<file path="src/rtl/dpram_arb_pkg.sv">
// Shared constants, port selector type and index-width helper for the DP-RAM port arbiter.
package dpram_arb_pkg;

  localparam int unsigned N_REQ_DEF      = 4;
  localparam int unsigned DATA_WIDTH_DEF = 8;
  localparam int unsigned ADDR_WIDTH_DEF = 3;

  typedef enum logic {
    PORT_A = 1'b0,
    PORT_B = 1'b1
  } port_sel_t;

  // Width of a requester index; never narrower than one bit.
  function automatic int unsigned idx_width(input int unsigned n);
    return (n <= 1) ? 1 : $clog2(n);
  endfunction

endpackage

</file>
<file path="src/rtl/dpram_port_arbiter_rr_pick.sv">
// Round-robin picker: first set bit of (req & mask) at or after ptr, wrapping.
module rr_pick
  import dpram_arb_pkg::*;
#(
  parameter  int unsigned N_REQ = N_REQ_DEF,
  localparam int unsigned IDX_W = idx_width(N_REQ)
) (
  input  logic [N_REQ-1:0] i_req,
  input  logic [N_REQ-1:0] i_mask,
  input  logic [IDX_W-1:0] i_ptr,
  output logic             o_found,
  output logic [IDX_W-1:0] o_idx
);

  logic [N_REQ-1:0] w_cand;

  assign w_cand = i_req & i_mask;

  // Scan from the farthest offset back to ptr so the nearest candidate is written last.
  always_comb begin
    int unsigned pos;
    pos     = 0;
    o_found = 1'b0;
    o_idx   = '0;
    for (int k = N_REQ - 1; k >= 0; k--) begin
      pos = (32'(i_ptr) + 32'(k)) % N_REQ;
      if (w_cand[IDX_W'(pos)]) begin
        o_found = 1'b1;
        o_idx   = IDX_W'(pos);
      end
    end
  end

endmodule

</file>
<file path="src/rtl/dpram_port_arbiter.sv">
// Shares both ports of a single-clock dual-port RAM between N_REQ requesters,
// granting up to two requests per cycle round-robin and routing read data back.
module dpram_port_arbiter
  import dpram_arb_pkg::*;
#(
  parameter  int unsigned DATA_WIDTH = DATA_WIDTH_DEF,
  parameter  int unsigned ADDR_WIDTH = ADDR_WIDTH_DEF,
  parameter  int unsigned N_REQ      = N_REQ_DEF,
  localparam int unsigned IDX_W      = idx_width(N_REQ)
) (
  input  logic                        clk,
  input  logic                        rst,
  input  logic [N_REQ-1:0]            req,
  input  logic [N_REQ-1:0]            we,
  input  logic [N_REQ*ADDR_WIDTH-1:0] addr,
  input  logic [N_REQ*DATA_WIDTH-1:0] wdata,
  output logic [N_REQ-1:0]            gnt,
  output logic [N_REQ-1:0]            rvalid,
  output logic [N_REQ*DATA_WIDTH-1:0] rdata,
  output logic                        ram_ce,
  output logic                        ram_we_a,
  output logic                        ram_we_b,
  output logic [ADDR_WIDTH-1:0]       ram_addr_a,
  output logic [ADDR_WIDTH-1:0]       ram_addr_b,
  output logic [DATA_WIDTH-1:0]       ram_data_a,
  output logic [DATA_WIDTH-1:0]       ram_data_b,
  input  logic [DATA_WIDTH-1:0]       ram_q_a,
  input  logic [DATA_WIDTH-1:0]       ram_q_b
);

  logic [ADDR_WIDTH-1:0] w_addr    [N_REQ];
  logic [DATA_WIDTH-1:0] w_wdata   [N_REQ];
  logic [DATA_WIDTH-1:0] w_rdata   [N_REQ];
  logic [DATA_WIDTH-1:0] r_rdata   [N_REQ];
  logic [DATA_WIDTH-1:0] w_q       [2];

  logic [IDX_W-1:0]      r_ptr;
  logic [IDX_W-1:0]      w_ptr_nxt;
  logic [IDX_W-1:0]      w_last;
  logic [N_REQ-1:0]      w_mask_a;
  logic [N_REQ-1:0]      w_mask_b;
  logic                  w_found_a;
  logic                  w_found_b;
  logic [IDX_W-1:0]      w_idx_a;
  logic [IDX_W-1:0]      w_idx_b;

  logic                  w_vld     [2];
  logic [IDX_W-1:0]      w_idx     [2];
  logic                  r_rd_vld  [2];
  logic [IDX_W-1:0]      r_rd_idx  [2];

  // Unpack the flattened per-requester buses.
  for (genvar gi = 0; gi < N_REQ; gi++) begin : g_unpack
    assign w_addr[gi]                           = addr[gi*ADDR_WIDTH +: ADDR_WIDTH];
    assign w_wdata[gi]                          = wdata[gi*DATA_WIDTH +: DATA_WIDTH];
    assign rdata[gi*DATA_WIDTH +: DATA_WIDTH]   = w_rdata[gi];
  end

  assign w_mask_a = '1;

  rr_pick #(.N_REQ(N_REQ)) u_pick_a (
    .i_req   (req),
    .i_mask  (w_mask_a),
    .i_ptr   (r_ptr),
    .o_found (w_found_a),
    .o_idx   (w_idx_a)
  );

  // Port B candidates: everyone except A, and except writes colliding with A's write address.
  always_comb begin
    w_mask_b = '0;
    for (int i = 0; i < N_REQ; i++) begin
      w_mask_b[i] = (IDX_W'(i) != w_idx_a) &&
                    !(we[w_idx_a] && we[i] && (w_addr[i] == w_addr[w_idx_a]));
    end
  end

  rr_pick #(.N_REQ(N_REQ)) u_pick_b (
    .i_req   (req),
    .i_mask  (w_mask_b),
    .i_ptr   (r_ptr),
    .o_found (w_found_b),
    .o_idx   (w_idx_b)
  );

  // Per-port grant qualification; reset suppresses all grants.
  always_comb begin
    w_vld[PORT_A] = w_found_a & ~rst;
    w_vld[PORT_B] = w_found_a & w_found_b & ~rst;
    w_idx[PORT_A] = w_idx_a;
    w_idx[PORT_B] = w_idx_b;
  end

  // One-hot grant per port.
  always_comb begin
    gnt = '0;
    for (int p = 0; p < 2; p++) begin
      if (w_vld[p]) gnt[w_idx[p]] = 1'b1;
    end
  end

  // RAM port drive; idle ports present a zero address and no write.
  always_comb begin
    ram_ce     = w_vld[PORT_A] | w_vld[PORT_B];
    ram_we_a   = w_vld[PORT_A] & we[w_idx[PORT_A]];
    ram_we_b   = w_vld[PORT_B] & we[w_idx[PORT_B]];
    ram_addr_a = w_vld[PORT_A] ? w_addr[w_idx[PORT_A]]  : '0;
    ram_addr_b = w_vld[PORT_B] ? w_addr[w_idx[PORT_B]]  : '0;
    ram_data_a = w_vld[PORT_A] ? w_wdata[w_idx[PORT_A]] : '0;
    ram_data_b = w_vld[PORT_B] ? w_wdata[w_idx[PORT_B]] : '0;
  end

  // Next pointer: one past the last granted index (B if present, else A).
  always_comb begin
    w_last    = w_vld[PORT_B] ? w_idx[PORT_B] : w_idx[PORT_A];
    w_ptr_nxt = r_ptr;
    if (w_vld[PORT_A]) begin
      w_ptr_nxt = (w_last == IDX_W'(N_REQ - 1)) ? '0 : w_last + IDX_W'(1);
    end
  end

  // Pointer and read-return bookkeeping.
  always_ff @(posedge clk) begin
    if (rst) begin
      r_ptr <= '0;
      for (int p = 0; p < 2; p++) begin
        r_rd_vld[p] <= 1'b0;
        r_rd_idx[p] <= '0;
      end
    end else begin
      r_ptr <= w_ptr_nxt;
      for (int p = 0; p < 2; p++) begin
        r_rd_vld[p] <= w_vld[p] & ~we[w_idx[p]];
        r_rd_idx[p] <= w_idx[p];
      end
    end
  end

  assign w_q[PORT_A] = ram_q_a;
  assign w_q[PORT_B] = ram_q_b;

  // Route RAM read data to the owning requester; other slices hold their last value.
  always_comb begin
    rvalid = '0;
    for (int i = 0; i < N_REQ; i++) w_rdata[i] = r_rdata[i];
    for (int p = 0; p < 2; p++) begin
      if (r_rd_vld[p]) begin
        rvalid[r_rd_idx[p]]  = 1'b1;
        w_rdata[r_rd_idx[p]] = w_q[p];
      end
    end
  end

  // Hold register behind each rdata slice.
  always_ff @(posedge clk) begin
    if (rst) begin
      for (int i = 0; i < N_REQ; i++) r_rdata[i] <= '0;
    end else begin
      for (int i = 0; i < N_REQ; i++) r_rdata[i] <= w_rdata[i];
    end
  end

endmodule

</file>
<file path="config.mk">
export PLATFORM = asap7
export DESIGN_NAME = dpram_port_arbiter
export DESIGN_NICKNAME = d
export VERILOG_FILES = /design/src/rtl/dpram_arb_pkg.sv /design/src/rtl/dpram_port_arbiter_rr_pick.sv /design/src/rtl/dpram_port_arbiter.sv
export SDC_FILE = /design/constraint.sdc
export NUM_CORES = 1
export LEC_CHECK = 0
export BUFFER_PORTS_ARGS = -buffer_cell BUFx2_ASAP7_75t_R
export CAP_MARGIN = 40
export CORE_MARGIN = 1
export CORE_UTILIZATION = 26
export CORNER = WC
export CTS_BUF_LIST = BUFx8_ASAP7_75t_R
export DETAILED_ROUTE_END_ITERATION = 16
export GPL_ROUTABILITY_DRIVEN = 0
export PLACE_DENSITY = 0.54
export RECOVER_POWER = 25
export SLEW_MARGIN = 25
export SYNTH_ARGS = -nofsm -noshare
export SYNTH_HDL_FRONTEND = slang
export SYNTH_SLANG_ARGS = --single-unit
</file>
<file path="constraint.sdc">
# times in ps, capacitances in fF
create_clock -name clk -period 990 [get_ports clk]
set_input_delay 49.5 -clock clk [delete_from_list [all_inputs] [get_ports clk]]
set_output_delay 49.5 -clock clk [all_outputs]
set_load 10 [all_outputs]
</file>
<file path="asap7_excerpts/config.mk">
# Some lines of asap7/config.mk
# The design's config.mk overrides what is set with ?=.
export DONT_USE_CELLS          = *x1p*_ASAP7* *xp*_ASAP7*
export DONT_USE_CELLS          += SDF* ICG*
export MIN_ROUTING_LAYER       ?= M2
export MIN_CLK_ROUTING_LAYER   ?= M4
export MAX_ROUTING_LAYER       ?= M7
</file>
<file path="asap7_excerpts/tech.lef">
# Some lines of asap7/lef/asap7_tech_1x_201209.lef
LAYER M1
  TYPE ROUTING ;
  DIRECTION VERTICAL ;
  PITCH 0.036 ;
  WIDTH 0.018 ;
END M1
LAYER M2
  TYPE ROUTING ;
  DIRECTION HORIZONTAL ;
  WIDTH 0.018 ;
  PITCH 0.045 0.036 ;
END M2
LAYER M3
  TYPE ROUTING ;
  DIRECTION VERTICAL ;
  PITCH 0.036 ;
  WIDTH 0.018 ;
END M3
LAYER M4
  TYPE ROUTING ;
  DIRECTION HORIZONTAL ;
  PITCH 0.048 ;
  WIDTH 0.024 ;
END M4
LAYER M5
  TYPE ROUTING ;
  DIRECTION VERTICAL ;
  PITCH 0.048 ;
  WIDTH 0.024 ;
END M5
LAYER M6
  TYPE ROUTING ;
  DIRECTION HORIZONTAL ;
  PITCH 0.064 ;
  WIDTH 0.032 ;
END M6
LAYER M7
  TYPE ROUTING ;
  DIRECTION VERTICAL ;
  PITCH 0.064 ;
  WIDTH 0.032 ;
  TYPE ROUTING ;
  DIRECTION VERTICAL ;
END M7
# Some lines of asap7/lef/asap7sc7p5t_28_R_1x_220121a.lef
SITE asap7sc7p5t
  CLASS CORE ;
  SIZE 0.054 BY 0.270 ;
END asap7sc7p5t
</file>
<file path="asap7_excerpts/setRC.tcl">
# Some lines of asap7/setRC.tcl
# Resistance in kohm and capacitance in fF, per um of wire. Final timing uses extracted values instead.
set_layer_rc -layer M2 -resistance 4.62311E-02 -capacitance 1.84542E-01
set_layer_rc -layer M3 -resistance 3.63251E-02 -capacitance 1.53955E-01
set_layer_rc -layer M4 -resistance 2.03083E-02 -capacitance 1.89434E-01
set_layer_rc -layer M5 -resistance 1.93005E-02 -capacitance 1.71593E-01
set_layer_rc -layer M6 -resistance 1.18619E-02 -capacitance 1.76146E-01
set_layer_rc -layer M7 -resistance 1.25311E-02 -capacitance 1.47030E-01
set_wire_rc -signal -resistance 3.23151E-02 -capacitance 1.73323E-01
set_wire_rc -clock -resistance 5.13971E-02 -capacitance 1.44549E-01
</file>
<file path="asap7_excerpts/cells.lib">
/* Parts of the Liberty data used for synthesis and timing (excerpt, values as in the source).
   Cells: for some kinds of gate, the type with the most instances after synthesis of run 1. Some
   cells of the worst setup path after synthesis of run 1 are included. Delay tables are given for
   some arcs of that path, cut to the rows and columns near its slews and loads. Of an arc's
   conditions, only those that set its delay on the path are kept. All files have the units and
   conditions of the first. Everything else is left out. */
/* asap7/lib/NLDM/asap7sc7p5t_AO_RVT_SS_nldm_211120.lib.gz */
library (asap7sc7p5t_AO_RVT_SS_nldm_211120) {
  delay_model : table_lookup;
  capacitive_load_unit (1,ff);
  leakage_power_unit : "1pW";
  time_unit : "1ps";
  voltage_unit : "1V";
  nom_temperature : 100;
  nom_voltage : 0.63;
  operating_conditions (PVT_0P63V_100C) {
    process : 1;
    temperature : 100;
    voltage : 0.63;
  }
  lu_table_template (delay_template_7x7_x1) {
    variable_1 : input_net_transition;
    variable_2 : total_output_net_capacitance;
  }
  cell (AOI211x1_ASAP7_75t_R) {
    area : 0.17496;
    pin (Y) {
      direction : output;
      function : "(!A1 * !B * !C) + (!A2 * !B * !C)";
      max_capacitance : 46.08;
      timing () {
        related_pin : "A2";
        timing_sense : negative_unate;
        timing_type : combinational;
        cell_fall (delay_template_7x7_x1) {
          index_1 ("20, 40");
          index_2 ("2.88, 5.76, 11.52");
          values ( \
            "44.7883, 70.1771, 120.42", \
            "51.6994, 76.8489, 127.073" \
          );
        }
      }
    }
    pin (A1) {
      direction : input;
      capacitance : 0.760731;
    }
    pin (A2) {
      direction : input;
      capacitance : 0.842862;
    }
    pin (B) {
      direction : input;
      capacitance : 0.820116;
    }
    pin (C) {
      direction : input;
      capacitance : 0.904409;
    }
  }
}
/* asap7/lib/NLDM/asap7sc7p5t_INVBUF_RVT_SS_nldm_220122.lib.gz */
library (asap7sc7p5t_INVBUF_RVT_SS_nldm_211120) {
  lu_table_template (delay_template_7x7_x1) {
    variable_1 : input_net_transition;
    variable_2 : total_output_net_capacitance;
  }
  cell (BUFx2_ASAP7_75t_R) {
    area : 0.0729;
    leakage_power () {
      value : 1885.9;
    }
    pin (Y) {
      direction : output;
      function : "A";
      max_capacitance : 92.16;
    }
    pin (A) {
      direction : input;
      capacitance : 0.5065;
    }
  }
  cell (BUFx6f_ASAP7_75t_R) {
    area : 0.1458;
    pin (Y) {
      direction : output;
      function : "A";
      max_capacitance : 184.32;
      timing () {
        related_pin : "A";
        timing_sense : positive_unate;
        timing_type : combinational;
        cell_rise (delay_template_7x7_x1) {
          index_1 ("80, 160");
          index_2 ("5.76, 11.52, 23.04");
          values ( \
            "45.89, 52.7456, 65.4894", \
            "59.2984, 66.3618, 79.146" \
          );
        }
      }
    }
    pin (A) {
      direction : input;
      capacitance : 1.11924;
    }
  }
}
/* asap7/lib/NLDM/asap7sc7p5t_OA_RVT_SS_nldm_211120.lib.gz */
library (asap7sc7p5t_OA_RVT_SS_nldm_211120) {
  lu_table_template (delay_template_7x7_x1) {
    variable_1 : input_net_transition;
    variable_2 : total_output_net_capacitance;
  }
  cell (OA211x2_ASAP7_75t_R) {
    area : 0.11664;
    leakage_power () {
      value : 2244.72;
    }
    pin (Y) {
      direction : output;
      function : "(A1 * B * C) + (A2 * B * C)";
      max_capacitance : 92.16;
    }
    pin (A1) {
      direction : input;
      capacitance : 0.452518;
    }
    pin (A2) {
      direction : input;
      capacitance : 0.481403;
    }
    pin (B) {
      direction : input;
      capacitance : 0.364942;
    }
    pin (C) {
      direction : input;
      capacitance : 0.375156;
    }
  }
  cell (OAI21x1_ASAP7_75t_R) {
    area : 0.11664;
    pin (Y) {
      direction : output;
      function : "(!A1 * !A2) + (!B)";
      max_capacitance : 46.08;
      timing () {
        related_pin : "A1";
        timing_sense : negative_unate;
        timing_type : combinational;
        cell_rise (delay_template_7x7_x1) {
          index_1 ("80, 160, 320");
          index_2 ("2.88, 5.76, 11.52");
          values ( \
            "51.4414, 71.398, 107.616", \
            "66.8712, 93.0214, 134.208", \
            "86.8311, 121.583, 175.307" \
          );
        }
      }
    }
    pin (A1) {
      direction : input;
      capacitance : 1.02824;
    }
    pin (A2) {
      direction : input;
      capacitance : 0.874367;
    }
    pin (B) {
      direction : input;
      capacitance : 1.16756;
    }
  }
}
/* asap7/lib/NLDM/asap7sc7p5t_SEQ_RVT_SS_nldm_220123.lib */
library (asap7sc7p5t_SEQ_RVT_SS_nldm_220123) {
  cell (DFFHQNx1_ASAP7_75t_R) {
    area : 0.2916;
    leakage_power () {
      value : 3148.24;
    }
    pin (QN) {
      direction : output;
      function : "IQN";
      max_capacitance : 46.08;
    }
    pin (CLK) {
      direction : input;
      capacitance : 0.446638;
    }
    pin (D) {
      direction : input;
      capacitance : 0.524726;
    }
    ff (IQN,IQNN) {
      clocked_on : "CLK";
      next_state : "!D";
    }
  }
}
/* asap7/lib/NLDM/asap7sc7p5t_SIMPLE_RVT_SS_nldm_211120.lib.gz */
library (asap7sc7p5t_SIMPLE_RVT_SS_nldm_211120) {
  lu_table_template (delay_template_7x7_x1) {
    variable_1 : input_net_transition;
    variable_2 : total_output_net_capacitance;
  }
  cell (AND2x2_ASAP7_75t_R) {
    area : 0.08748;
    leakage_power () {
      value : 2258.46;
    }
    pin (Y) {
      direction : output;
      function : "(A * B)";
      max_capacitance : 92.16;
    }
    pin (A) {
      direction : input;
      capacitance : 0.447496;
    }
    pin (B) {
      direction : input;
      capacitance : 0.490388;
    }
  }
  cell (NOR2x2_ASAP7_75t_R) {
    area : 0.1458;
    pin (Y) {
      direction : output;
      function : "(!A * !B)";
      max_capacitance : 92.16;
      timing () {
        related_pin : "A";
        timing_sense : negative_unate;
        timing_type : combinational;
        cell_rise (delay_template_7x7_x1) {
          index_1 ("80, 160");
          index_2 ("1.44, 2.88");
          values ( \
            "26.4577, 33.5723", \
            "30.943, 40.4362" \
          );
        }
      }
    }
    pin (A) {
      direction : input;
      capacitance : 1.81013;
    }
    pin (B) {
      direction : input;
      capacitance : 1.92722;
    }
  }
  cell (XNOR2x1_ASAP7_75t_R) {
    area : 0.17496;
    pin (Y) {
      direction : output;
      function : "(A * B) + (!A * !B)";
      max_capacitance : 46.08;
      timing () {
        related_pin : "B";
        timing_sense : positive_unate;
        timing_type : combinational;
        when : "A";
        cell_rise (delay_template_7x7_x1) {
          index_1 ("20, 40, 80");
          index_2 ("0.72, 1.44");
          values ( \
            "31.7014, 34.9456", \
            "36.5161, 39.725", \
            "44.2024, 47.5741" \
          );
        }
      }
    }
    pin (A) {
      direction : input;
      capacitance : 1.3931;
    }
    pin (B) {
      direction : input;
      capacitance : 1.40192;
    }
  }
}
</file>
Word level (Yosys, flattened, before mapping) --
Memories as Yosys holds them, arrays and structs flattened. Cells that the tools add are included.
Word-level totals: register bits 2, bits in writable memories 38, input port bits 70, output and inout port bits 65, logic and storage cells 168, memories 3
Memory list:
- r_rdata | depth 4, bits a word 8, read ports 4, clocked after memory_dff 0, write ports 4, RTL line dpram_port_arbiter.sv:34 | logic [DATA_WIDTH-1:0] r_rdata [N_REQ];
- r_rd_idx | depth 2, bits a word 2, read ports 2, clocked after memory_dff 0, write ports 2, RTL line dpram_port_arbiter.sv:50 | logic [IDX_W-1:0] r_rd_idx [2];
- r_rd_vld | depth 2, bits a word 1, read ports 2, clocked after memory_dff 0, write ports 2, RTL line dpram_port_arbiter.sv:49 | logic r_rd_vld [2];
Cells by class: add/subtract/negate cells 4, $lt $le $gt $ge 18, equal/unequal tests 8, muxes and demuxes 85, bitwise gates (word level) 26, reduce and logical (&&, ||, !) cells 23
Operator list (number):
- 8-bit two-way mux | 12
- 32-bit bitwise mux | 2
- 32-bit two-way mux | 2
- 8-bit binary-select mux with 2-bit select | 2
- 8-bit demux with 2-bit select | 2
- 1-bit two-way mux | 27
- 2-bit by 3-bit < comparator with 1-bit output (second input constant) | 8
- 2-bit two-way mux | 12
- 1-bit binary-select mux with 2-bit select | 10
- 1-bit logical AND | 18
- 3-bit two-way mux | 6
- 4-bit two-way mux | 4
- 3-bit binary-select mux with 2-bit select | 2
- 3-bit equality test | 4
- 3-bit greater-or-equal comparator (second input constant) | 4
- 2-bit NOT with 3-bit output | 4
- 1-bit bitwise OR | 9
- 1-bit demux with 2-bit select | 4
- 2-bit by 1-bit greater-or-equal comparator with 1-bit output (second input constant) | 4
- 4-bit bitwise OR | 2
- 1-bit AND | 7
- 3-bit by 1-bit < comparator with 1-bit output (second input constant) | 2
- 2-bit by 1-bit adder with 2-bit output (second input constant) | 2
- 2-bit adder (second input constant) | 2
- 7 further kinds | 13

Logic depth before layout (Yosys ltp) --
Gate-level depths: netlist of run 1.
word-level depth 28, gate-level depth with buffers 15, gate-level depth less buffers 12

Modules after synthesis --
From an unflattened synthesis of run 1, not the netlist that was laid out.
Second synthesis, totals: cell total of the unflattened synthesis 583, area, all modules 62.927 um^2
Modules (own cells, without submodules):
- dpram_port_arbiter | instances 1, cells an instance 543, area an instance 59.020 um^2, seq. area each 11.664 um^2
- rr_pick | instances 2, cells an instance 20, area an instance 1.954 um^2, seq. area each 0.000 um^2

Worst setup path after synthesis of run 1 --
Ideal clock, no wire load.
path kind register to output, start point register r_ptr[0], end point output ram_addr_b[0], arrival 808.6 ps, data required time 940.5 ps, slack 131.9 ps, stages on the path, launching flop included 14, buffers on the path 3, cells stage by stage DFFHQNx1 -> AOI221x1 -> OAI21x1 -> BUFx6f -> AOI211x1 -> NOR2x2 -> XNOR2x1 -> AO31x2 -> AOI211x1 -> OAI21x1 -> BUFx6f -> AO21x1 -> OA211x2 -> BUFx2
Between the ends: word-level cells in the longest chain between the ends 27
Ends and longest elaborated chain:
- from (decl) | RTL line dpram_port_arbiter.sv:37 | logic [IDX_W-1:0] r_ptr;
- from (signal assigned) | RTL line dpram_port_arbiter.sv:131 | r_ptr <= w_ptr_nxt;
- 2-bit adder | RTL line dpram_port_arbiter_rr_pick.sv:26 | pos = (32'(i_ptr) + 32'(k)) % N_REQ;
- 1-bit binary-select mux with 2-bit select | RTL line dpram_port_arbiter_rr_pick.sv:27 | if (w_cand[IDX_W'(pos)]) begin
- 1-bit two-way mux (not written as such) | RTL line dpram_port_arbiter_rr_pick.sv:27
- 2-bit two-way mux (4 in series) | RTL line dpram_port_arbiter_rr_pick.sv:27
- 2-bit NOT with 3-bit output (not written as such) | RTL line dpram_port_arbiter.sv:74 | !(we[w_idx_a] && we[i] && (w_addr[i] == w_addr[w_idx_a]));
- 3-bit binary-select mux with 2-bit select | RTL line dpram_port_arbiter.sv:74
- 3-bit two-way mux (not written as such) (2 in series) | RTL line dpram_port_arbiter.sv:74
- 3-bit equality test | RTL line dpram_port_arbiter.sv:74
- (+3 left out)
- 4-bit AND | RTL line dpram_port_arbiter_rr_pick.sv:17 | assign w_cand = i_req & i_mask;
- 1-bit binary-select mux with 2-bit select | RTL line dpram_port_arbiter_rr_pick.sv:27
- 1-bit two-way mux (not written as such) | RTL line dpram_port_arbiter_rr_pick.sv:27
- 2-bit two-way mux (4 in series) | RTL line dpram_port_arbiter_rr_pick.sv:27
- 2-bit NOT with 3-bit output (not written as such) | RTL line dpram_port_arbiter.sv:108 | ram_addr_b = w_vld[PORT_B] ? w_addr[w_idx[PORT_B]] : '0;
- 3-bit binary-select mux with 2-bit select | RTL line dpram_port_arbiter.sv:108
- 3-bit two-way mux (not written as such) (2 in series) | RTL line dpram_port_arbiter.sv:108
- 3-bit two-way mux * | RTL line dpram_port_arbiter.sv:108
- to (decl) | RTL line dpram_port_arbiter.sv:24 | output logic [ADDR_WIDTH-1:0] ram_addr_b,
Every way passes the cells marked *; elsewhere a longest branch is shown, timed or not. The select of a mux whose other input is x is not followed.

Worst setup path in the final report of run 1 --
Ends and elaborated chain as after synthesis.

Cells and area after synthesis of run 1, for the excerpt's cell types --
Instances and area:
- AND2x2 | number 70, area of all instances 6.124 um^2
- OA211x2 | number 61, area of all instances 7.115 um^2
- BUFx2 | number 50, area of all instances 3.645 um^2
- DFFHQNx1 | number 40, area of all instances 11.664 um^2
- BUFx6f | number 8, area of all instances 1.166 um^2
- OAI21x1 | number 8, area of all instances 0.933 um^2
- AOI211x1 | number 7, area of all instances 1.225 um^2
- XNOR2x1 | number 1, area of all instances 0.175 um^2
- NOR2x2 | number 1, area of all instances 0.146 um^2
- types not in the excerpt (30) | number 272, area of all instances 28.796 um^2
- all cells | number 518, area of all instances 60.988 um^2

Slew, load and delay along the worst setup path after synthesis of run 1 --
Ideal clock, no wire load.
Launch: path kind register to output, launch clock arrival 0.0 ps
Arcs:
- DFFHQNx1 | arc CLK -> QN, transitions rise -> rise, slew at the input 0.0 ps, output load 4.31 fF, cell delay 97.7 ps
- AOI221x1 | arc A1 -> Y, transitions rise -> fall, slew at the input 77.9 ps, output load 4.70 fF, cell delay 82.5 ps
- OAI21x1 | arc A1 -> Y, transitions fall -> rise, slew at the input 112.6 ps, output load 4.36 fF, cell delay 69.3 ps
- BUFx6f | arc A -> Y, transitions rise -> rise, slew at the input 93.0 ps, output load 6.23 fF, cell delay 48.6 ps
- AOI211x1 | arc A2 -> Y, transitions rise -> fall, slew at the input 23.8 ps, output load 4.87 fF, cell delay 63.6 ps
- NOR2x2 | arc A -> Y, transitions fall -> rise, slew at the input 106.0 ps, output load 1.89 fF, cell delay 30.4 ps
- XNOR2x1 | arc B -> Y, transitions rise -> rise, slew at the input 41.5 ps, output load 1.02 fF, cell delay 38.1 ps
- AO31x2 | arc A1 -> Y, transitions rise -> rise, slew at the input 31.2 ps, output load 4.31 fF, cell delay 48.3 ps
- AOI211x1 | arc A2 -> Y, transitions rise -> fall, slew at the input 39.4 ps, output load 4.29 fF, cell delay 63.8 ps
- OAI21x1 | arc A1 -> Y, transitions fall -> rise, slew at the input 96.6 ps, output load 7.76 fF, cell delay 88.8 ps
- BUFx6f | arc A -> Y, transitions rise -> rise, slew at the input 131.5 ps, output load 6.33 fF, cell delay 55.2 ps
- AO21x1 | arc A2 -> Y, transitions rise -> rise, slew at the input 25.4 ps, output load 0.48 fF, cell delay 29.0 ps
- OA211x2 | arc A2 -> Y, transitions rise -> rise, slew at the input 14.4 ps, output load 0.51 fF, cell delay 35.7 ps
- BUFx2 | arc A -> Y, transitions rise -> rise, slew at the input 16.9 ps, output load 10.00 fF, cell delay 57.5 ps
End of the path: arrival 808.6 ps, data required time 940.5 ps, slack 131.9 ps

==> impl_metrics.tcl, run 1 <==
set metrics [dict create \
    synth_top_cell_area_share 0.191 \
    fill_cells 1106 \
    whs_path_depth 4 \
    crit_required_ps 941 \
    hold_buffers 0 \
    globalRoutem2Util 0.162 \
    vdd_ir_drop_max_v 0.00223 \
    synth_area_per_cell_um2 0.118 \
    netlist_instances 518 \
    io_pins 135 \
    wl_mm 1.82 \
    clock_latency_ps 67 \
    syn_area_um2 61.0 \
    core_area_um2 231 \
    synth_top_cell_by_area "DFFHQNx1" \
    ant_nets 0 \
    ys_types 39 \
    antenna-diode-count 0 \
    avgViaCountPerCell 7.46 \
    fmax_mhz 1030 \
    report.final.slew_viol_count 0 \
    wl_m2_um 719 \
    drt_iter0_markers 100 \
    cts-root-buf "BUFx8" \
    synth-seq-cells 40 \
    cp-start-kind "flip-flop" \
    r2r_setup_slack_ps 183 \
    top_usage_layer "M2" \
    tritoncts "built" \
    crit_path_max_fanout 17 \
    grt_start_max_net_pins 38 \
    seq_area_um2 11.7 \
    cp_cell_sequence "AND3x1, OR3x1, OR3x2, BUFx3, AO21x1, OA22x2, AND4x1, AO21x1, AO22x2, BUFx3, OA211x2, AO211x2, OA211x2, BUFx2" \
    drive_above_1_share 0.615 \
    wl_m3_um 861 \
    multi_input_area_um2 42.5 \
    r2r-start "r_ptr[0]$_SDFFE_PP0P_" \
    synth_warnings 1 \
    rsz0062_at_grt "no" \
    dieHeight_um 17.3 \
    crit_path_max_incr_delay_ps 116 \
    slew_headroom 0.284 \
    fin_crit_sh 0.983 \
    cts.path.max_buffers 2 \
    mostFrequentLayoutCell "BUFx2" \
    start_util 0.264 \
    dieArea_um2 300 \
    r2r_end "r_ptr[1]$_SDFFE_PP0P_" \
    p_leak_nw 897 \
    track_usage 0.0697 \
    hold_end "r_ptr[0]$_SDFFE_PP0P_" \
    synth.area.top_cells "DFFHQNx1 (19%), OA211x2 (12%), AND2x2 (10%)" \
    dpl_cell_area_um2 69.9 \
    h-tree-depth 2 \
    use_m3 0.141 \
    finalSetupViolations 0 \
    worstMarginPinSlew_ps 229 \
    seq_area_frac_synth 0.191 \
    reg2reg_depth 12 \
    setup_tns_ps 0 \
    cts.sinks 40 \
    syn_nets 588 \
    num_vias 5485 \
    hold_path_class "input port to flip-flop" \
    status "completed" \
    grt_pass1_vias 4961 \
    die_x_um 17.3 \
    clk_pin_slew_ps 22 \
    cp_slowest_cell "DFFHQNx2" \
    drt-wirelength-per-cell_um 2.48 \
    final_area_um2 71.9 \
    worstSetupPathType "flip-flop to output port" \
    grt_pass1_wl_mm 2.71 \
    m4RoutedLength_um 193 \
    period_needed_ps 973 \
    placementRows 56 \
    fin_nets 695 \
    io_buffers 134 \
    area_delta_synth_final_pct 18.0 \
    use_m4 0.0239 \
    p_per_area_mw_per_mm2 4810 \
    dp_hpwl_mm 1.41 \
    clock_skew_ps 2.52 \
    final_cell_mix "BUFx2 (155), AND2x2 (70), OA211x2 (61)" \
    cts_buffers 5 \
    end_kind "output port" \
    cap_violations 0 \
    grt_overflow 0 \
    drc 0 \
    hold_start "rst" \
    hold_viol_final 0 \
    arrival_ps 924 \
    drt_first_pass_iters 4 \
]
synthesized netlist by cell type:
cell type and n:
AND2x2 70, AND2x4 1, AND3x1 10, AND3x2 2
AND4x1 5, AO211x2 16, AO21x1 38, AO221x1 16
AO22x2 1, AO31x2 5, AO32x1 4, AO33x2 2
AOI211x1 7, AOI21x1 2, AOI221x1 2, AOI22x1 1
BUFx12f 1, BUFx2 50, BUFx3 3, BUFx6f 8
DFFHQNx1 40, INVx1 31, INVx2 1, INVx5 1
NAND2x1 24, NAND3x1 4, NOR2x1 23, NOR2x2 1
NOR3x1 1, OA211x2 61, OA21x2 36, OA22x2 1
OAI21x1 8, OR2x2 9, OR3x1 22, OR4x1 4
OR5x1 1, XNOR2x1 1, XNOR2x2 5
per-layer routing:
layer  vias to the layer above  part of all wire
M3                         395              0.47
M4                          65              0.11
M7                           -                 0
M2                        2956              0.40
M1                        2069                 -
M5                           0             0.025
M6                           0                 0
state kept, by name, summed over array words and instances, names as in the netlist:
signal / count
r_rd_vld: 2
r_rd_idx: 4
r_ptr: 2
r_rdata: 32
logic make-up after synthesis:
logic type             Yosys count  share of synthesized area
buffers and inverters           95                      0.112
AO/OA/AOI/OAI                  200                      0.415
AND/OR/NAND/NOR                177                      0.265
flip-flops                      40                      0.191
XOR/XNOR                         6                     0.0160
repair_timing:
item,CTS,global route
pin swaps,1,0
resized for setup,4,6
hold endpoints to repair,0,0
setup endpoints to repair,16,14
setup buffers,5,3
power by group:
group	total, mW	internal, mW	switching [mW]
Clock	0.0251	0.0135	0.0116
Combinational	0.264	0.102	0.161
Sequential	0.0565	0.0516	0.00486
stage by stage:
stage          instances  setup WS (ps)  hold slack (ps)  power (mW)   util
2_1_floorplan        518            132             78.5       0.286      -
4_1_cts              728           12.4             48.3       0.344  0.308
6_report             735           16.9             48.8       0.346  0.311
3_3_place_gp         718           42.1              122       0.315  0.302
3_5_place_dp         718           31.9              122       0.316  0.302
5_1_grt              735          0.156             50.0       0.356  0.311
cell type report:
class / instances / area share
repair buffers: 162 / 0.168
clock buffers: 5 / 0.0122
inverters: 33 / 0.0211
flip-flops and latches: 40 / 0.163
well taps: 112 / 0.0454
multi-input cells: 383 / 0.591
how the worst max path moves through the flow:
stage | startpoint | to | slack [ps] | cells past startpoint
final | r_ptr[0]$_SDFFE_PP0P_ | ram_addr_b[0] | 17 | 14
after global routing | r_ptr[0]$_SDFFE_PP0P_ | ram_addr_b[0] | 0.2 | 14
after CTS | r_ptr[0]$_SDFFE_PP0P_ | ram_addr_b[0] | 12 | 14
after detailed placement | r_ptr[1]$_SDFFE_PP0P_ | ram_we_b | 32 | 14
after global placement | r_ptr[1]$_SDFFE_PP0P_ | ram_we_b | 42 | 14
after floorplan | r_ptr[0]$_SDFFE_PP0P_ | ram_addr_b[0] | 132 | 13
worst max-delay path, delay by kind of cell, from the launching register on:
kind	cells	cell delay, ps
DFF	1	116
buffers and inverters	3	172
and+or+nand+nor	4	216
AOI/OAI and AO/OA	7	341
(Power assumes the default switching activity.)
==> run 2: changes to the inputs <==
--- a/config.mk
+++ b/config.mk
@@ -8,13 +8,14 @@
 export BUFFER_PORTS_ARGS = -buffer_cell BUFx2_ASAP7_75t_R
 export CAP_MARGIN = 40
 export CORE_MARGIN = 1
-export CORE_UTILIZATION = 26
+export CORE_UTILIZATION = 30
 export CORNER = WC
 export CTS_BUF_LIST = BUFx8_ASAP7_75t_R
 export DETAILED_ROUTE_END_ITERATION = 16
 export GPL_ROUTABILITY_DRIVEN = 0
-export PLACE_DENSITY = 0.54
+export PLACE_DENSITY = 0.59
 export RECOVER_POWER = 25
+export SKIP_LAST_GASP = 1
 export SLEW_MARGIN = 25
 export SYNTH_ARGS = -nofsm -noshare
 export SYNTH_HDL_FRONTEND = slang
==> run 2 against run 1 <==
Power rose by 1.4%. Largest power group unchanged. First-iteration DRC count up 7.0%. Worst setup slack improved by 10 ps. Routed wire length decreased by 2.1%. Worst hold slack worse by 0.16 ps. Critical path depth is 1 higher. Clock power grew 27%. Global-route usage rose by 0.80 points. Sequential cell count unchanged. Sequential power increased by 1%.
==> impl_metrics.tcl, run 2 (synthesized netlist as in run 1, its figures left out) <==
set metrics [dict create \
    fill_cells 991 \
    placementRows 52 \
    avgViaCountPerCell 7.53 \
    h-tree-depth 2 \
    start_util 0.306 \
    largest-register "r_rdata" \
    p_sw_frac 0.506 \
    cts-root-buf "BUFx8" \
    grt_pass1_vias 4938 \
    dp_hpwl_mm 1.38 \
    drt_iter0_markers 107 \
    wl_mm 1.78 \
    hold_buffers 0 \
    fmax_mhz 1040 \
    grt_pass1_wl_mm 2.68 \
    end_kind "output port" \
    cap_violations 0 \
    period_needed_ps 963 \
    status "completed" \
    fin_crit_sh 0.973 \
    finalNonFillerCells 726 \
    grt_start_max_net_pins 38 \
    worstSetupPathType "flip-flop to output port" \
    clkPwrFrac 0.091 \
    drt-wirelength-per-cell_um 2.45 \
    worst_hold_slack_ps 48.7 \
    largest_register_ffs 32 \
    track_usage 0.0777 \
    finalSetupViolations 0 \
    dieArea_um2 264 \
    p_leak_nw 907 \
    utilization 0.361 \
    worstMarginPinSlew_ps 232 \
    clk_pin_slew_ps 24 \
    slew_headroom 0.275 \
    cts.sinks 40 \
    crit_path_max_fanout 14 \
    intPower_mw 0.172 \
    vdd_ir_drop_max_v 0.00174 \
    num_vias 5464 \
    p_seq_frac 0.163 \
    die_x_um 16.3 \
    top_regs "r_rdata: 32 flops, r_rd_idx: 4 flops" \
    drt_first_pass_iters 3 \
    clock_latency_ps 67 \
    dieHeight_um 16.3 \
    io_pins 135 \
    p_per_area_mw_per_mm2 4870 \
    area_delta_synth_final_pct 18.1 \
    final_cell_mix "BUFx2 (149), AND2x2 (70), OA211x2 (61)" \
    grt_overflow 0 \
    rsz0062_at_grt "yes" \
    antenna-diode-count 0 \
    setup_tns_ps 0 \
    dp_cells 711 \
    cp-start-kind "flip-flop" \
    crit_required_ps 941 \
    ant_nets 0 \
    drive_above_1_share 0.614 \
    place_ws_ps 59.8 \
    core_area_um2 199 \
    cts_buffers 5 \
    mostFrequentLayoutCell "BUFx2" \
    drc 0 \
    arrival_ps 914 \
    clock_skew_ps 3.04 \
    io_buffers 134 \
    cts.path.max_buffers 2 \
    setup_ws_ps 26.9 \
    tritoncts "built" \
    fin_nets 691 \
    hold_viol_final 0 \
    p_comb_frac 0.746 \
    switchingPower_mw 0.178 \
    report.final.slew_viol_count 0 \
    hold_path_class "input port to flip-flop" \
]
[run 2: changes by cell type in the layout (fill, tap and decap cells not counted), moves of 2 or more]
cell,previous run,this run
BUFx6f,2,4
DFFHQNx2,2,0
BUFx8,5,7
BUFx2,155,149
DFFHQNx1,38,40
[run 2: layer usage]
layer / vias to the layer above / GRT usage / routed length [µm]
M7: - / 0 / 0
M2: 2938 / 0.182 / 688
M5: 0 / 0.00989 / 38
M1: 2064 / - / -
M6: 0 / 0 / 0
M3: 414 / 0.155 / 837
M4: 48 / 0.0284 / 217
[run 2: power by group through the flow]
stage / sequential (mW) / combinational, mW / clock (mW)
floorplan: 0.0567 / 0.230 / 0
global placement: 0.0585 / 0.255 / 0
detailed placement: 0.0585 / 0.257 / 0
CTS: 0.0571 / 0.260 / 0.0322
global route: 0.0576 / 0.271 / 0.0335
finish: 0.0571 / 0.262 / 0.0319
[run 2: path summary, 6_finish.rpt]
check | from | endpoint | slack, ps | cells after the start
min | rst | r_ptr[0]$_SDFFE_PP0P_ | 49 | 4
min reg2reg | r_ptr[0]$_SDFFE_PP0P_ | r_ptr[0]$_SDFFE_PP0P_ | 146 | 3
max | r_ptr[1]$_SDFFE_PP0P_ | ram_we_b | 27 | 15
max reg2reg | r_ptr[1]$_SDFFE_PP0P_ | r_ptr[1]$_SDFFE_PP0P_ | 178 | 14
[run 2: area by class of cell]
type,count,area [µm²],share of cell area
clock buffers,7,1.22,0.0170
clock inverters,1,0.0729,0.00101
inverters,33,1.52,0.0210
multi-input cells,383,42.6,0.592
flip-flops and latches,40,11.7,0.162
well taps,104,3.03,0.0421
repair buffers,158,11.9,0.165
[run 2: through the flow]
step                total power, mW  cell area [µm²]
floorplan                     0.286             61.0
global placement              0.314             69.8
detailed placement            0.316             69.8
CTS                           0.349             71.4
global route                  0.362             72.0
finish                        0.351             72.0
[run 2: repair_timing]
action,in CTS,in global routing
setup endpoints to repair,13,16
gates resized for setup,1,4
pin swaps,5,2
setup buffers,2,3
hold endpoints to repair,0,0
gates cloned,0,0
[run 2: critical path, cell delays in order, from the launching register on]
cell,delay [ps]
DFFHQNx1,97
BUFx2,59
INVx5,19
AOI221x1,28
BUFx2,58
OA211x2,56
AOI211x1,55
OR3x1,43
AND4x1,48
AO31x2,51
AOI211x1,56
OAI21x1,35
BUFx2,69
AO211x2,60
AND3x2,44
BUFx2,59
==> run 3: changes to the inputs <==
--- a/config.mk
+++ b/config.mk
@@ -5,15 +5,15 @@
 export SDC_FILE = /design/constraint.sdc
 export NUM_CORES = 1
 export LEC_CHECK = 0
-export BUFFER_PORTS_ARGS = -buffer_cell BUFx2_ASAP7_75t_R
 export CAP_MARGIN = 40
 export CORE_MARGIN = 1
 export CORE_UTILIZATION = 30
 export CORNER = WC
 export CTS_BUF_LIST = BUFx8_ASAP7_75t_R
 export DETAILED_ROUTE_END_ITERATION = 16
+export DONT_BUFFER_PORTS = 1
 export GPL_ROUTABILITY_DRIVEN = 0
-export PLACE_DENSITY = 0.59
+export PLACE_DENSITY = 0.53
 export RECOVER_POWER = 25
 export SKIP_LAST_GASP = 1
 export SLEW_MARGIN = 25
==> run 3 against run 2 <==
Largest cell class unchanged. Worst setup slack improved by 1.7 ps. Non-clock buffer count fell by 122. Sequential power fell by 2%. Clock-buffer cell count fell by 1. Via count fell by 7.4%. Sequential cell count did not move. Critical path type unchanged. Combinational power fell by 7%. Clock power fell by 3%. Maximum frequency rose by 0.17%. Final area fell by 12%. Worst hold slack got worse by 32 ps. Routed wire length rose by 1.7%.
==> impl_metrics.tcl, run 3 (synthesized netlist as in run 1, its figures left out) <==
set metrics [dict create \
    dieHeight_um 16.3 \
    cts.sinks 40 \
    cts.path.max_buffers 2 \
    drt_iter0_markers 159 \
    place_ws_ps 62.0 \
    grt_start_max_net_pins 38 \
    wl_m2_um 601 \
    cp-start-kind "flip-flop" \
    crit_path_max_incr_delay_ps 116 \
    start_util 0.306 \
    wl_m3_um 804 \
    core_area_um2 199 \
    area_delta_synth_final_pct 3.68 \
    mostFrequentLayoutCell "AND2x2" \
    p_leak_nw 756 \
    utilization 0.317 \
    worst_hold_slack_ps 16.6 \
    p_comb_frac 0.737 \
    cap_violations 0 \
    rsz0062_at_grt "no" \
    clk_pin_slew_ps 24 \
    clock_skew_ps 2.86 \
    p_seq_frac 0.170 \
    whs_path_depth 2 \
    worstMarginPinSlew_ps 231 \
    cp_num_cells 15 \
    setup_tns_ps 0 \
    crit_path_frequent_cell "OA211x2" \
    ant_nets 0 \
    drc 0 \
    hold_viol_final 0 \
    crit_path_max_fanout 18 \
    h-tree-depth 2 \
    grt_pass1_vias 4469 \
    period_needed_ps 961 \
    report.final.slew_viol_count 0 \
    final_cell_mix "AND2x2 (70), OA211x2 (61), DFFHQNx1 (40)" \
    slew_headroom 0.278 \
    dpl_cell_area_um2 60.6 \
    drt_first_pass_iters 4 \
    die_x_um 16.3 \
    drt-wirelength-per-cell_um 3.00 \
    crit_family "compound AO/OA/AOI/OAI gates" \
    clkPwrFrac 0.093 \
    status "completed" \
    arrival_ps 912 \
    io_pins 135 \
    grt_overflow 0 \
    crit_buf_inv 5 \
    track_usage 0.0794 \
    intPower_mw 0.157 \
    drive_above_1_share 0.517 \
    largest-register "r_rdata" \
    cp_slowest_cell "DFFHQNx1" \
    p_per_area_mw_per_mm2 5240 \
    wl_mm 1.81 \
    placementRows 52 \
    final_area_um2 63.2 \
    largest_register_ffs 32 \
    fin_crit_sh 0.971 \
    setup_ws_ps 28.6 \
    avgViaCountPerCell 8.36 \
    clock_latency_ps 68 \
    fmax_mhz 1040 \
    finalSetupViolations 0 \
    cts-root-buf "BUFx8" \
    antenna-diode-count 0 \
    top_regs "r_rdata: 32 flops, r_rd_idx: 4 flops" \
    end_kind "output port" \
    worstSetupPathType "flip-flop to output port" \
    grt_pass1_wl_mm 2.62 \
    dp_hpwl_mm 1.35 \
    dieArea_um2 264 \
    vdd_ir_drop_max_v 0.00163 \
    tritoncts "built" \
    io_buffers 0 \
    switchingPower_mw 0.173 \
    cp_cell_sequence "BUFx2, AOI221x1, BUFx2, OA211x2, AOI211x1, BUFx3, BUFx6f, NOR2x1, XNOR2x2, AO31x2, AO22x2, BUFx3, OA211x2, AO211x2, OA211x2" \
    fin_nets 570 \
    p_sw_frac 0.522 \
    m4RoutedLength_um 316 \
    crit_required_ps 941 \
    reg2reg_depth 13 \
    hold_path_class "input port to flip-flop" \
    num_vias 5058 \
    cts_buffers 5 \
]
run 3: cell types whose count changed in the layout (fill, tap and decap cells not counted), sizes merged:
cell | before | now
BUF | 165 | 42
OA21 | 36 | 37
INV | 34 | 35
run 3: power groups by stage:
stage | registers, mW | clock network (mW) | logic, mW
finish | 0.0561 | 0.0308 | 0.244
global route | 0.0565 | 0.0325 | 0.252
CTS | 0.0577 | 0.0313 | 0.236
detailed placement | 0.0590 | 0 | 0.235
global placement | 0.0589 | 0 | 0.234
floorplan | 0.0567 | 0 | 0.230
run 3: what timing repair did:
action	in CTS	in global routing
pin swaps	6	5
setup buffers	0	11
resized for setup	1	1
endpoints found under the setup margin	12	15
hold buffers	0	0
cloned	1	0
run 3: area by class of cell:
class,instances,area [µm²]
Timing Repair Buffer,36,3.19
Inverter,33,1.52
Fill cell,986,136
Sequential cell,40,11.7
Clock buffer,6,1.05
Clock inverter,2,0.175
Multi-Input combinational cell,384,42.6
Tap cell,104,3.03
run 3: layer usage:
| metal | GRT usage | part of all wire | vias to the layer above |
|---|---|---|---|
| M7 | 0 | 0 | - |
| M4 | 0.0513 | 0.17 | 92 |
| M1 | - | - | 1824 |
| M6 | 0 | 0 | 0 |
| M3 | 0.147 | 0.44 | 481 |
| M5 | 0.0260 | 0.050 | 2 |
| M2 | 0.166 | 0.33 | 2659 |
run 3: worst paths after layout:
path	startpoint	to	slack [ps]
worst max-delay path	r_ptr[1]$_SDFFE_PP0P_	ram_addr_b[2]	29
worst min-delay path	we[0]	r_rd_vld[0][1]$_SDFF_PP0_	17
worst max register to register	r_ptr[1]$_SDFFE_PP0P_	r_ptr[1]$_SDFFE_PP0P_	166
worst min register to register	r_ptr[1]$_SDFFE_PP0P_	r_ptr[1]$_SDFFE_PP0P_	154
run 3: stage by stage:
| stage | total power, mW | instances |
|---|---|---|
| after floorplan | 0.286 | 518 |
| after global placement | 0.293 | 582 |
| after detailed placement | 0.294 | 582 |
| after CTS | 0.325 | 591 |
| after global routing | 0.341 | 605 |
| final | 0.331 | 605 |
